File: config.mk
export PLATFORM = ihp-sg13g2
export DESIGN_NAME = f_fetch_ctrl
export DESIGN_NICKNAME = d
export VERILOG_FILES = /design/src/rtl/f_fetch_ctrl.sv
export SDC_FILE = /design/constraint.sdc
export NUM_CORES = 1
export LEC_CHECK = 0
export BUFFER_PORTS_ARGS = -buffer_cell sg13g2_buf_1
export CORE_ASPECT_RATIO = 2
export CORE_MARGIN = 17
export CORE_UTILIZATION = 59
export DETAILED_ROUTE_END_ITERATION = 12
export PLACE_DENSITY = 0.94
export SETUP_SLACK_MARGIN = 0.02
export SYNTH_ARGS = -nofsm -noshare
export SYNTH_HDL_FRONTEND = slang
export SYNTH_SLANG_ARGS = --single-unit
export TNS_END_PERCENT = 20
File: constraint.sdc
create_clock -name clk -period 3.33 [get_ports clk]
set_clock_uncertainty 0.15 [all_clocks]
set_input_delay 0.666 -clock clk [delete_from_list [all_inputs] [get_ports clk]]
set_output_delay 0.666 -clock clk [all_outputs]
set_load 0.01 [all_outputs]
File: src/rtl/f_fetch_ctrl.sv
// Fetch-stage sequencer: owns the F-stage PC and the IF/ID register, runs the
// instruction-memory handshake and applies D-stage redirects after the delay slot.
//
// state | meaning
// ------+--------------------------------------------------------------
// REQ   | imem_req high at f_pc, waiting for imem_gnt
// WAIT  | request granted, waiting for imem_rvalid
// HOLD  | word captured in the F buffer, waiting for stall to drop
module f_fetch_ctrl #(
  parameter logic [31:0] RESET_PC = 32'h0000_3000
) (
  input  logic        clk,
  input  logic        reset_n,
  input  logic        stall,
  input  logic        redirect_valid,
  input  logic [31:0] redirect_pc,
  output logic        imem_req,
  output logic [31:0] imem_addr,
  input  logic        imem_gnt,
  input  logic        imem_rvalid,
  input  logic [31:0] imem_rdata,
  output logic [31:0] f_pc,
  output logic        d_valid,
  output logic [31:0] d_pc,
  output logic [31:0] d_instr
);

  typedef enum logic [1:0] {
    S_REQ  = 2'd0,
    S_WAIT = 2'd1,
    S_HOLD = 2'd2
  } state_t;

  state_t      state_q, state_d;
  logic [31:0] pc_q, pc_d;
  logic        pend_valid_q, pend_valid_d;
  logic [31:0] pend_pc_q, pend_pc_d;
  logic [31:0] fbuf_q, fbuf_d;
  logic        d_valid_q, d_valid_d;
  logic [31:0] d_pc_q, d_pc_d;
  logic [31:0] d_instr_q, d_instr_d;

  logic        redirect_acc;
  logic        deliver;
  logic [31:0] deliver_word;
  logic [31:0] redirect_tgt;

  assign redirect_tgt = redirect_pc & 32'hFFFF_FFFC;
  assign redirect_acc = redirect_valid & d_valid_q & ~stall;

  always_comb begin
    state_d      = state_q;
    pc_d         = pc_q;
    pend_valid_d = pend_valid_q;
    pend_pc_d    = pend_pc_q;
    fbuf_d       = fbuf_q;
    d_valid_d    = d_valid_q;
    d_pc_d       = d_pc_q;
    d_instr_d    = d_instr_q;
    deliver      = 1'b0;
    deliver_word = 32'h0;

    case (state_q)
      S_REQ: begin
        if (imem_gnt) state_d = S_WAIT;
      end
      S_WAIT: begin
        if (imem_rvalid) begin
          if (!stall) begin
            deliver      = 1'b1;
            deliver_word = imem_rdata;
            state_d      = S_REQ;
          end else begin
            fbuf_d  = imem_rdata;
            state_d = S_HOLD;
          end
        end
      end
      S_HOLD: begin
        if (!stall) begin
          deliver      = 1'b1;
          deliver_word = fbuf_q;
          state_d      = S_REQ;
        end
      end
      default: state_d = S_REQ;
    endcase

    // A redirect seen on a delivery edge belongs to the word being delivered
    // (the delay slot), so the target goes straight into f_pc.
    if (deliver) begin
      if (redirect_acc)      pc_d = redirect_tgt;
      else if (pend_valid_q) pc_d = pend_pc_q;
      else                   pc_d = pc_q + 32'd4;
      pend_valid_d = 1'b0;
    end else if (redirect_acc) begin
      pend_valid_d = 1'b1;
      pend_pc_d    = redirect_tgt;
    end

    if (!stall) begin
      if (deliver) begin
        d_valid_d = 1'b1;
        d_pc_d    = pc_q;
        d_instr_d = deliver_word;
      end else begin
        d_valid_d = 1'b0;
        d_instr_d = 32'h0;
      end
    end
  end

  always_ff @(posedge clk) begin
    if (!reset_n) begin
      state_q      <= S_REQ;
      pc_q         <= RESET_PC;
      pend_valid_q <= 1'b0;
      pend_pc_q    <= RESET_PC;
      fbuf_q       <= 32'h0;
      d_valid_q    <= 1'b0;
      d_pc_q       <= RESET_PC;
      d_instr_q    <= 32'h0;
    end else begin
      state_q      <= state_d;
      pc_q         <= pc_d;
      pend_valid_q <= pend_valid_d;
      pend_pc_q    <= pend_pc_d;
      fbuf_q       <= fbuf_d;
      d_valid_q    <= d_valid_d;
      d_pc_q       <= d_pc_d;
      d_instr_q    <= d_instr_d;
    end
  end

  assign imem_req  = (state_q == S_REQ);
  assign imem_addr = pc_q;
  assign f_pc      = pc_q;
  assign d_valid   = d_valid_q;
  assign d_pc      = d_pc_q;
  assign d_instr   = d_instr_q;

endmodule

---- Word-level counts from Yosys, hierarchy flattened ----
Cells that the tools add are included.
word-level totals
  flip-flop bits (word level) ............. 162
  output and inout port bits .............. 130
  word-level logic and storage cells ...... 39
operators by class
  $add $sub $neg .......................... 1
  equality and inequality tests ........... 5
  multiplexer cells ....................... 14
  bitwise operators ....................... 5
  reductions and logical operators ........ 6
operators by type and width
  kind                     count
  $mux W32                 4
  $pmux W32 S2             1
  $add A32 B3 Y32 const B  1
  $mux W2                  4
  $pmux W2 S3              1
  $reduce_and A3 Y1        2
  $ne A2 B2 Y1 const B     2
  $reduce_and A2 Y1        2
  $mux W1                  3
  $not A1 Y1               3
  $and A1 B1 Y1            2
  $eq A2 B1 Y1 const B     1
  $eq A2 B2 Y1 const B     1
  $logic_not A2 Y1         1
  $ne A2 B1 Y1 const B     1
  $pmux W1 S2              1
  $reduce_or A2 Y1         1

---- Depth between registers and ports, before layout ----
Gate-level depths: netlist of run 1.
  depth in word-level cells ............... 5
  mapped depth ............................ 9

---- Least setup slack after synthesis of run 1 ----
Ideal clock, no wire load.
  path type ............................... input -> register
  start point ............................. in redirect_valid
  end point ............................... reg pend_pc_q[7]
  arrival ................................. 1.533 ns
  data required time ...................... 3.063 ns
  path slack .............................. 1.530 ns
  stages on the path ...................... 7
  buffers on the path ..................... 2
  cells stage by stage .................... nand2_1 -> nor2_2 -> nand3_1 -> buf_2 -> buf_2 -> mux2_1 -> and2_1
between the ends
  word-level cells in the longest chain between the ends .. 3
RTL lines
  item                                RTL line  text
  from (decl)                         15        input logic redirect_valid,
  $and A1 B1 Y1 (2 in a row)          49        assign redirect_acc = redirect_valid & d_valid_q & ~stall;
  $reduce_and A2 Y1 (no source line)  -
  to (signal assigned)                127       pend_pc_q <= pend_pc_d;
  to (decl)                           37        logic [31:0] pend_pc_q, pend_pc_d;
Every way passes these cells.
A chain may end at the register's enable or synchronous reset.

---- Worst setup path after layout of run 1 ----
  start point ............................. in redirect_valid
  end point ............................... reg pend_pc_q[9]
Same word-level chain as after synthesis.

==> results of run 1 <==
[worst max-delay path, delay by kind of cell]
| family | cells | cell delay (ns) |
|---|---|---|
| and+or+nand+nor | 4 | 0.92 |
| buffers and inverters | 3 | 0.49 |
| muxes | 1 | 0.18 |
[where the power goes]
part	switching (mW)	internal (mW)	total, mW
logic	0.163	0.0771	0.240
clock network	0.650	1.42	2.07
registers	0.0269	2.62	2.65
[cell type report]
type / count / area (um2)
Clock inverter: 2 / 10.9
Clock buffer: 49 / 1500
Multi-Input combinational cell: 634 / 6190
Timing Repair Buffer: 296 / 2150
Inverter: 24 / 131
Sequential cell: 158 / 7740
Tie cell: 164 / 1190
Fill cell: 1034 / 6130
[cell usage after synthesis, types with 5 or more instances]
cell type | number | share of area
and3_1 | 5 | 0.0042
a21o_1 | 12 | 0.010
nor4_1 | 10 | 0.0073
inv_1 | 24 | 0.0087
nor2_1 | 60 | 0.029
nand4_1 | 17 | 0.012
nand2b_1 | 16 | 0.0097
mux2_1 | 30 | 0.036
nand2_1 | 128 | 0.062
nand3_1 | 17 | 0.010
nor3_1 | 48 | 0.029
a221oi_1 | 43 | 0.042
buf_1 | 108 | 0.052
dfrbpq_1 | 158 | 0.52
or2_1 | 7 | 0.0042
a22oi_1 | 16 | 0.012
and2_1 | 32 | 0.019
a21oi_1 | 98 | 0.059
buf_2 | 10 | 0.0060
nand3b_1 | 7 | 0.0059
o21ai_1 | 66 | 0.040
[per-layer routing]
| layer | part of all wire | GRT usage |
|---|---|---|
| Metal2 | 0.52 | 0.354 |
| Metal3 | 0.38 | 0.164 |
| Metal4 | 0.096 | 0.0133 |
| Metal5 | 0.0012 | 0.000187 |
[cells in the final DEF, fill, tap and decap left out]
cell      netlist  final
nand4_1        17     17
or2_1           7      7
nor2_2          1      1
xnor2_1         4      4
dfrbpq_1      158    158
tiehi           1    158
and3_1          5      5
nor2b_1         4      4
nor3_1         48     48
mux2_1         30     30
nand2b_1       16     16
a221oi_1       43     43
tielo           1      6
a21oi_1        98     98
and2_1         32     32
nor2_1         60     60
and4_1          4      4
a22oi_1        16     16
nor4_1         10     10
inv_1          24     26
buf_8           0     33
a21o_1         12     12
nand2_1       128    128
nor4_2          2      2
nand3b_1        7      7
xor2_1          4      4
buf_2          10      1
or4_1           2      2
buf_1         108    295
or3_1           1      1
o21ai_1        66     66
nand3_1        17     17
buf_16          0     16
[logic make-up (layout without fill, tap and decap cells)]
family	after synthesis	count (layout)	synth area share
multiplexers	30	30	0.0363
buffers and inverters	146	371	0.0709
XOR/XNOR	8	8	0.00774
AO/OA/AOI/OAI	235	235	0.162
flip-flops	158	158	0.516
other	2	164	0.000967
AND/OR/NAND/NOR	361	361	0.206
[worst paths after layout]
path | from | to | slack [ns] | cells after the start
setup / recovery | redirect_valid | pend_pc_q[9] | 1.16 | 8
hold / removal | d_pc[23] | d_pc[23] | 0.14 | 2
setup reg to reg | d_valid | pend_pc_q[9] | 1.31 | 7
hold reg to reg | d_pc[23] | d_pc[23] | 0.14 | 2
[registers in the layout, indices dropped and copies added, names as in the netlist]
signal,flops
d_instr,32
d_pc,30
d_valid,1
f_pc,30
fbuf_q,32
pend_pc_q,30
pend_valid_q,1
state_q,2
==> impl_metrics.tcl, run 1 <==
set metrics [dict create \
    clock-sinks 158 \
    die_h_um 260 \
    place_inst 1276 \
    worst_ep_arrival_time_ns 2.26 \
    final_max_slew_viol_count 0 \
    cts-buffers-inserted 49 \
    wl_per_cell_um 27.1 \
    taps 0 \
    drive_above_1_share 0.0399 \
    synthFlopType "dfrbpq_1" \
    core.rowCount 59 \
    hold_ws_ns 0.144 \
    status "finished with violations" \
    syn_area_mm2 0.0150 \
    cts_tree "done" \
    cts_setup_buffers 0 \
    initial_utilization 0.599 \
    io_buffer_count 191 \
    slew-limit-headroom 0.824 \
    wl_metal4_um 3450 \
    syn_avg_cell_area_um2 16.0 \
    areaGrowthSynthToFinish_pct 26.0 \
    start_kind "input port" \
    yosys_warnings 1 \
    min_period_ns 2.17 \
    cts-root-buf "buf_8" \
    setup_viol_count_final 0 \
    worstSkewPairLatency_ns 0.37 \
    crit_top_cell "buf_1" \
    fin_cells 1327 \
    drtAntennaViolNets 0 \
    dr_wl_metal3_um 13600 \
    grt_start_max_net_pins 17 \
    viasPerCell 6.28 \
    clk_pin_slew_worst_paths_ns 0.02 \
    drv_cap 0 \
    placed_area_mm2 0.0174 \
    dp_slack_ns 0.896 \
    seq_area_frac_synth 0.516 \
    gp_congestion 0.533 \
    powerDensity_mw_per_mm2 262 \
    drc_errors 0 \
    worst_path_largest_cell_delay_ns 0.34 \
    cts_resized 0 \
    wl_um 35900 \
    n_antenna_cell 0 \
    core-area_mm2 0.0250 \
    utilization 0.755 \
    dr.first_iter.drc_count 698 \
    layout.nets 1397 \
    via_count 8337 \
    hpwl_um 27100 \
    final_cell_area_mm2 0.0189 \
    cp_max_fo 8 \
    worst_path_max_delay_cell "nand3_1" \
    rsz0062_at_grt "no" \
    period_share 0.651 \
    violations "fanout limit" \
    tns_ns 0 \
    peakVddDrop_v 0.00374 \
    die_area_mm2 0.0381 \
    worst_pin_slew_ns 0.442 \
    drv_fanout 1 \
    leakage_nw 504 \
    cts_max_level 5 \
    grt_overflow 0 \
    ys_seq_elements 158 \
    drtPass1Iterations 5 \
    crit_chain "buf_1, nand2_1, nor2_2, nand3_1, buf_1, buf_1, mux2_1, and2_1" \
    fmax_mhz 462 \
    grt_use_total 0.127 \
    power.total_mw 4.96 \
    fp.dieW_um 147 \
    hold_viol_final 0 \
    grt_pass1_vias 7968 \
    holdBufCountCts 0 \
    grt_pass1_wl_um 55700 \
    pin_count 200 \
    antenna_found_initial 0 \
    clock_path_buffers 3 \
    postSynthCellCount 940 \
    worstSetupPathType "input port to flip-flop" \
    worst_slack_ns 1.16 \
    hp-class "flip-flop to flip-flop" \
    yosysUniqueCellTypes 32 \
    wirelength_metal2_um 18800 \
    cp-end-kind "flip-flop" \
    cp.required_ns 3.42 \
]
(Power assumes the default switching activity.)
==> run 2, diff against run 1 <==
--- a/config.mk
+++ b/config.mk
@@ -8,9 +8,9 @@
 export BUFFER_PORTS_ARGS = -buffer_cell sg13g2_buf_1
 export CORE_ASPECT_RATIO = 2
 export CORE_MARGIN = 17
-export CORE_UTILIZATION = 59
+export CORE_UTILIZATION = 55
 export DETAILED_ROUTE_END_ITERATION = 12
-export PLACE_DENSITY = 0.94
+export PLACE_DENSITY = 0.89
 export SETUP_SLACK_MARGIN = 0.02
 export SYNTH_ARGS = -nofsm -noshare
 export SYNTH_HDL_FRONTEND = slang
==> constraint.sdc (replaced) <==
create_clock -name clk -period 2 [get_ports clk]
set_clock_uncertainty 0.15 [all_clocks]
set_input_delay 0.4 -clock clk [delete_from_list [all_inputs] [get_ports clk]]
set_output_delay 0.4 -clock clk [all_outputs]
set_load 0.01 [all_outputs]
==> run 2 against run 1 <==
  * The run still ends with fanout limit unresolved
  * Final cell count up 3.0%
  * Utilization shrank 3.6 points
  * Die area is 5.9% higher
  * Register-to-register slack got worse by 1.0 ns
  * Critical path depth down 3
  * Wire length fell by 1.0%
  * Non-clock buffer count rose by 40
  * Clock-buffer cell count is the same
  * Total power rose by 67%
  * Clock power rose by 67%
  * Critical path type is now flip-flop to flip-flop
  * Largest power group unchanged
==> impl_metrics.tcl, run 2 (synthesis results as in run 1) <==
set metrics [dict create \
    startpoint "f_pc[16]" \
    cp_max_fo 8 \
    cp-end-kind "flip-flop" \
    core.rowCount 61 \
    slew-limit-headroom 0.856 \
    r2r-start "f_pc[16]" \
    die_area_mm2 0.0404 \
    grt_pass1_wl_um 55200 \
    final_max_slew_viol_count 0 \
    min-delay-start "imem_rdata[26]" \
    cts-root-buf "buf_8" \
    worst_ep_arrival_time_ns 1.77 \
    antenna_found_initial 0 \
    final_cell_area_mm2 0.0193 \
    initial_utilization 0.560 \
    start_kind "flip-flop" \
    setup_viol_count_final 0 \
    layout.nets 1437 \
    utilization 0.719 \
    fmax_mhz 588 \
    n_antenna_cell 0 \
    status "finished with violations" \
    io_buffer_count 191 \
    cts_max_level 5 \
    cp.required_ns 2.07 \
    grt_overflow 0 \
    drive_above_1_share 0.0483 \
    final_cell_mix "322 x buf_1, 158 x dfrbpq_1, 158 x tiehi" \
    wl_um 35500 \
    wl_per_cell_um 26.0 \
    worst_pin_slew_ns 0.361 \
    cts_tree "done" \
    powerDensity_mw_per_mm2 429 \
    drv_cap 0 \
    core-area_mm2 0.0268 \
    leakage_nw 587 \
    via_count 8260 \
    rsz0062_at_grt "no" \
    grt_start_max_net_pins 17 \
    hold_viol_final 0 \
    drtPass1Iterations 5 \
    grt_use_total 0.118 \
    drtAntennaViolNets 0 \
    hpwl_um 27800 \
    viasPerCell 6.04 \
    tns_ns 0 \
    placed_area_mm2 0.0177 \
    clock-sinks 158 \
    clk_pin_slew_worst_paths_ns 0.03 \
    final_common_cell "buf_1" \
    gp_congestion 0.534 \
    pin_count 200 \
    wirelength_metal2_um 19400 \
    wl_metal4_um 2740 \
    dr.first_iter.drc_count 563 \
    min_period_ns 1.70 \
    die_h_um 268 \
    cts-buffers-inserted 49 \
    drv_fanout 1 \
    fin_cells 1367 \
    period_share 0.851 \
    dr_wl_metal3_um 13400 \
    grt_pass1_vias 7896 \
    violations "fanout limit" \
    fp.dieW_um 151 \
    drc_errors 0 \
    highest_layer "Metal5" \
    areaGrowthSynthToFinish_pct 28.3 \
    place_inst 1315 \
    holdBufCountCts 0 \
    taps 0 \
    peakVddDrop_v 0.00815 \
    worstSetupPathType "flip-flop to flip-flop" \
    worstSkewPairLatency_ns 0.37 \
    clock_path_buffers 3 \
    hp-class "input port to flip-flop" \
]
==> run 2: cell types whose count changed in the layout (fill, tap and decap cells not counted) <==
cell / before / now
buf_1: 295 / 322
buf_2: 1 / 10
buf_4: 0 / 3
buf_8: 33 / 34
==> run 2: final timing paths <==
| kind | end | slack [ns] | depth (start not counted) |
|---|---|---|---|
| max | f_pc[27] | 0.30 | 5 |
| min | fbuf_q[26] | 0.06 | 3 |
| max reg2reg | f_pc[27] | 0.30 | 5 |
| min reg2reg | d_pc[25] | 0.14 | 2 |
==> run 2: metal layers <==
| layer | vias up | track usage |
|---|---|---|
| Metal4 | 2 | 0.0102 |
| Metal1 | 4079 | - |
| Metal5 | - | 0 |
| Metal2 | 3762 | 0.328 |
| Metal3 | 417 | 0.152 |
==> run 2: worst max-delay path, cell delays in order, from the launching register on <==
cell      delay, ns
dfrbpq_1       0.27
nand4_1        0.23
nor2_1         0.28
nand4_1        0.28
a21o_1         0.18
a221oi_1       0.16
==> run 2: per-stage QoR <==
| step | power, mW | hold WS, ns | setup WS (ns) |
|---|---|---|---|
| 5_1_grt | 8.47 | 0.0473 | 0.149 |
| 6_report | 8.27 | 0.0616 | 0.298 |
| 3_5_place_dp | 4.83 | 0.140 | 0.179 |
| 4_1_cts | 8.27 | 0.0392 | 0.180 |
| 3_3_place_gp | 4.82 | 0.134 | 0.229 |
| 2_1_floorplan | 4.66 | 0.128 | 0.466 |
==> run 2: where the power goes <==
group / switching [mW] / total (mW) / internal (mW)
clock: 1.09 / 3.46 / 2.37
combinational: 0.275 / 0.412 / 0.137
sequential: 0.0378 / 4.40 / 4.36
total: 1.40 / 8.27 / 6.87
==> run 2: layout make-up <==
cell class | count | area, um2
clock inverters | 2 | 10.9
repair buffers | 336 | 2490
multi-input cells | 634 | 6190
tie cells | 164 | 1190
fillers | 1208 | 7520
flip-flops and latches | 158 | 7740
inverters | 24 | 131
clock buffers | 49 | 1500
==> run 2: timing repair <==
action | 4_1_cts | 5_1_grt
setup buffers | 0 | 1
gates resized for setup | 0 | 0
endpoints found under the setup margin | 0 | 3
==> run 3, diff against run 2 <==
--- a/config.mk
+++ b/config.mk
@@ -8,9 +8,9 @@
 export BUFFER_PORTS_ARGS = -buffer_cell sg13g2_buf_1
 export CORE_ASPECT_RATIO = 2
 export CORE_MARGIN = 17
-export CORE_UTILIZATION = 55
+export CORE_UTILIZATION = 36
 export DETAILED_ROUTE_END_ITERATION = 12
-export PLACE_DENSITY = 0.89
+export PLACE_DENSITY = 0.64
 export SETUP_SLACK_MARGIN = 0.02
 export SYNTH_ARGS = -nofsm -noshare
 export SYNTH_HDL_FRONTEND = slang
==> run 3 against run 2 <==
  * Clock power is 39% higher
  * Largest cell class unchanged
  * Register-to-register slack lost 0.06 ns
  * Critical path depth is 1 higher
  * The run still ends with fanout limit unresolved
  * Total power up 16%
  * Via count shrank 6.0%
==> impl_metrics.tcl, run 3 (synthesis results as in run 1) <==
set metrics [dict create \
    cts_max_level 5 \
    fillers 2418 \
    cts_resized 0 \
    grt_pass1_vias 7830 \
    clock-sinks 158 \
    pin_count 200 \
    final_common_cell "buf_1" \
    wl_per_cell_um 26.9 \
    fp.dieW_um 178 \
    tns_ns 0 \
    worst_path_largest_cell_delay_ns 0.28 \
    fmax_mhz 566 \
    drc_errors 0 \
    slew-limit-headroom 0.828 \
    layout.nets 1432 \
    hold_ws_ns 0.137 \
    wl_um 36600 \
    drive_above_1_share 0.0558 \
    die_h_um 323 \
    period_share 0.883 \
    cp.required_ns 2.00 \
    placed_area_mm2 0.0178 \
    start_kind "flip-flop" \
    grt_overflow 0 \
    hpwl_um 29700 \
    holdBufCountCts 0 \
    peakVddDrop_v 0.0211 \
    final_max_slew_viol_count 0 \
    worst_pin_slew_ns 0.431 \
    worst_ep_arrival_time_ns 1.77 \
    antenna_found_initial 0 \
    viasPerCell 5.70 \
    setup_viol_count_final 0 \
    violations "fanout limit" \
    critPathTopFamily "simple AND/OR/NAND/NOR gates" \
    worstSkewPairLatency_ns 0.29 \
    rsz0062_at_grt "no" \
    worst_path_max_delay_cell "dfrbpq_1" \
    clk_pin_slew_worst_paths_ns 0.02 \
    cp_max_fo 8 \
    final_cell_mix "307 x buf_1, 158 x dfrbpq_1, 158 x tiehi" \
    drv_cap 0 \
    dr.first_iter.drc_count 398 \
    taps 0 \
    drtPass1Iterations 6 \
    leakage_nw 1410 \
    worstSetupPathType "flip-flop to flip-flop" \
    grt_start_max_net_pins 17 \
    core-area_mm2 0.0408 \
    cts_setup_buffers 0 \
    place_inst 1311 \
    initial_utilization 0.368 \
    drtAntennaViolNets 0 \
    fin_cells 1362 \
    grt_pass1_wl_um 55300 \
    min_period_ns 1.77 \
    via_count 7762 \
    core.rowCount 75 \
    crit_chain "nand2_1, nor4_2, buf_1, nand4_1, a21o_1, a221oi_1" \
    final_cell_area_mm2 0.0200 \
    cts-root-buf "buf_16" \
    cts-buffers-inserted 49 \
    gp_congestion 0.533 \
    powerDensity_mw_per_mm2 481 \
    status "finished with violations" \
    n_antenna_cell 0 \
    hp-class "input port to flip-flop" \
    cts_tree "done" \
    die_area_mm2 0.0576 \
    cp_num_buf_inv 1 \
    power.total_mw 9.63 \
    grt_use_total 0.0854 \
    drv_fanout 1 \
    io_buffer_count 191 \
    clock_path_buffers 3 \
    areaGrowthSynthToFinish_pct 33.3 \
    cp-end-kind "flip-flop" \
    hold_viol_final 0 \
]
==> run 3: cell count changes in the layout (fill, tap and decap cells not counted), sizes merged <==
cell / before / now
buf: 385 / 380
==> run 3: stage by stage <==
stage	util	worst slack, ns
6_report	0.490	0.233
5_1_grt	0.490	0.0568
4_1_cts	0.490	0.220
3_5_place_dp	0.435	0.173
3_3_place_gp	0.435	0.190
2_1_floorplan	-	0.466
==> run 3: final timing paths <==
kind,start,slack [ns],to,cells after the start
worst min register to register,d_pc[7],0.14,d_pc[7],2
worst max register to register,f_pc[6],0.23,f_pc[27],6
worst min-delay path,imem_rdata[26],0.14,fbuf_q[26],3
worst max-delay path,f_pc[6],0.23,f_pc[27],6
==> run 3: tightest hold or removal path, stage by stage <==
cell and delay [ns]:
buf_1 0.06, nand2_1 0.03, a21oi_1 0.05
==> run 3: area by class of cell <==
type	count	area (um2)	area share
Multi-Input combinational cell	634	6190	0.309
Clock buffer	49	2220	0.111
Sequential cell	158	7740	0.387
Clock inverter	2	10.9	0.000544
Tie cell	164	1190	0.0595
Inverter	24	131	0.00653
Timing Repair Buffer	331	2520	0.126
==> run 3: power by group <==
part           internal, mW  switching (mW)
clock network          3.55            1.27
registers              4.37          0.0356
logic                 0.142           0.269
total                  8.06            1.57
==> run 3: per-layer routing <==
| layer | routed length, um | track usage |
|---|---|---|
| Metal3 | 14300 | 0.117 |
| Metal4 | 1890 | 0.00762 |
| Metal5 | 22 | 0 |
| Metal2 | 20400 | 0.229 |
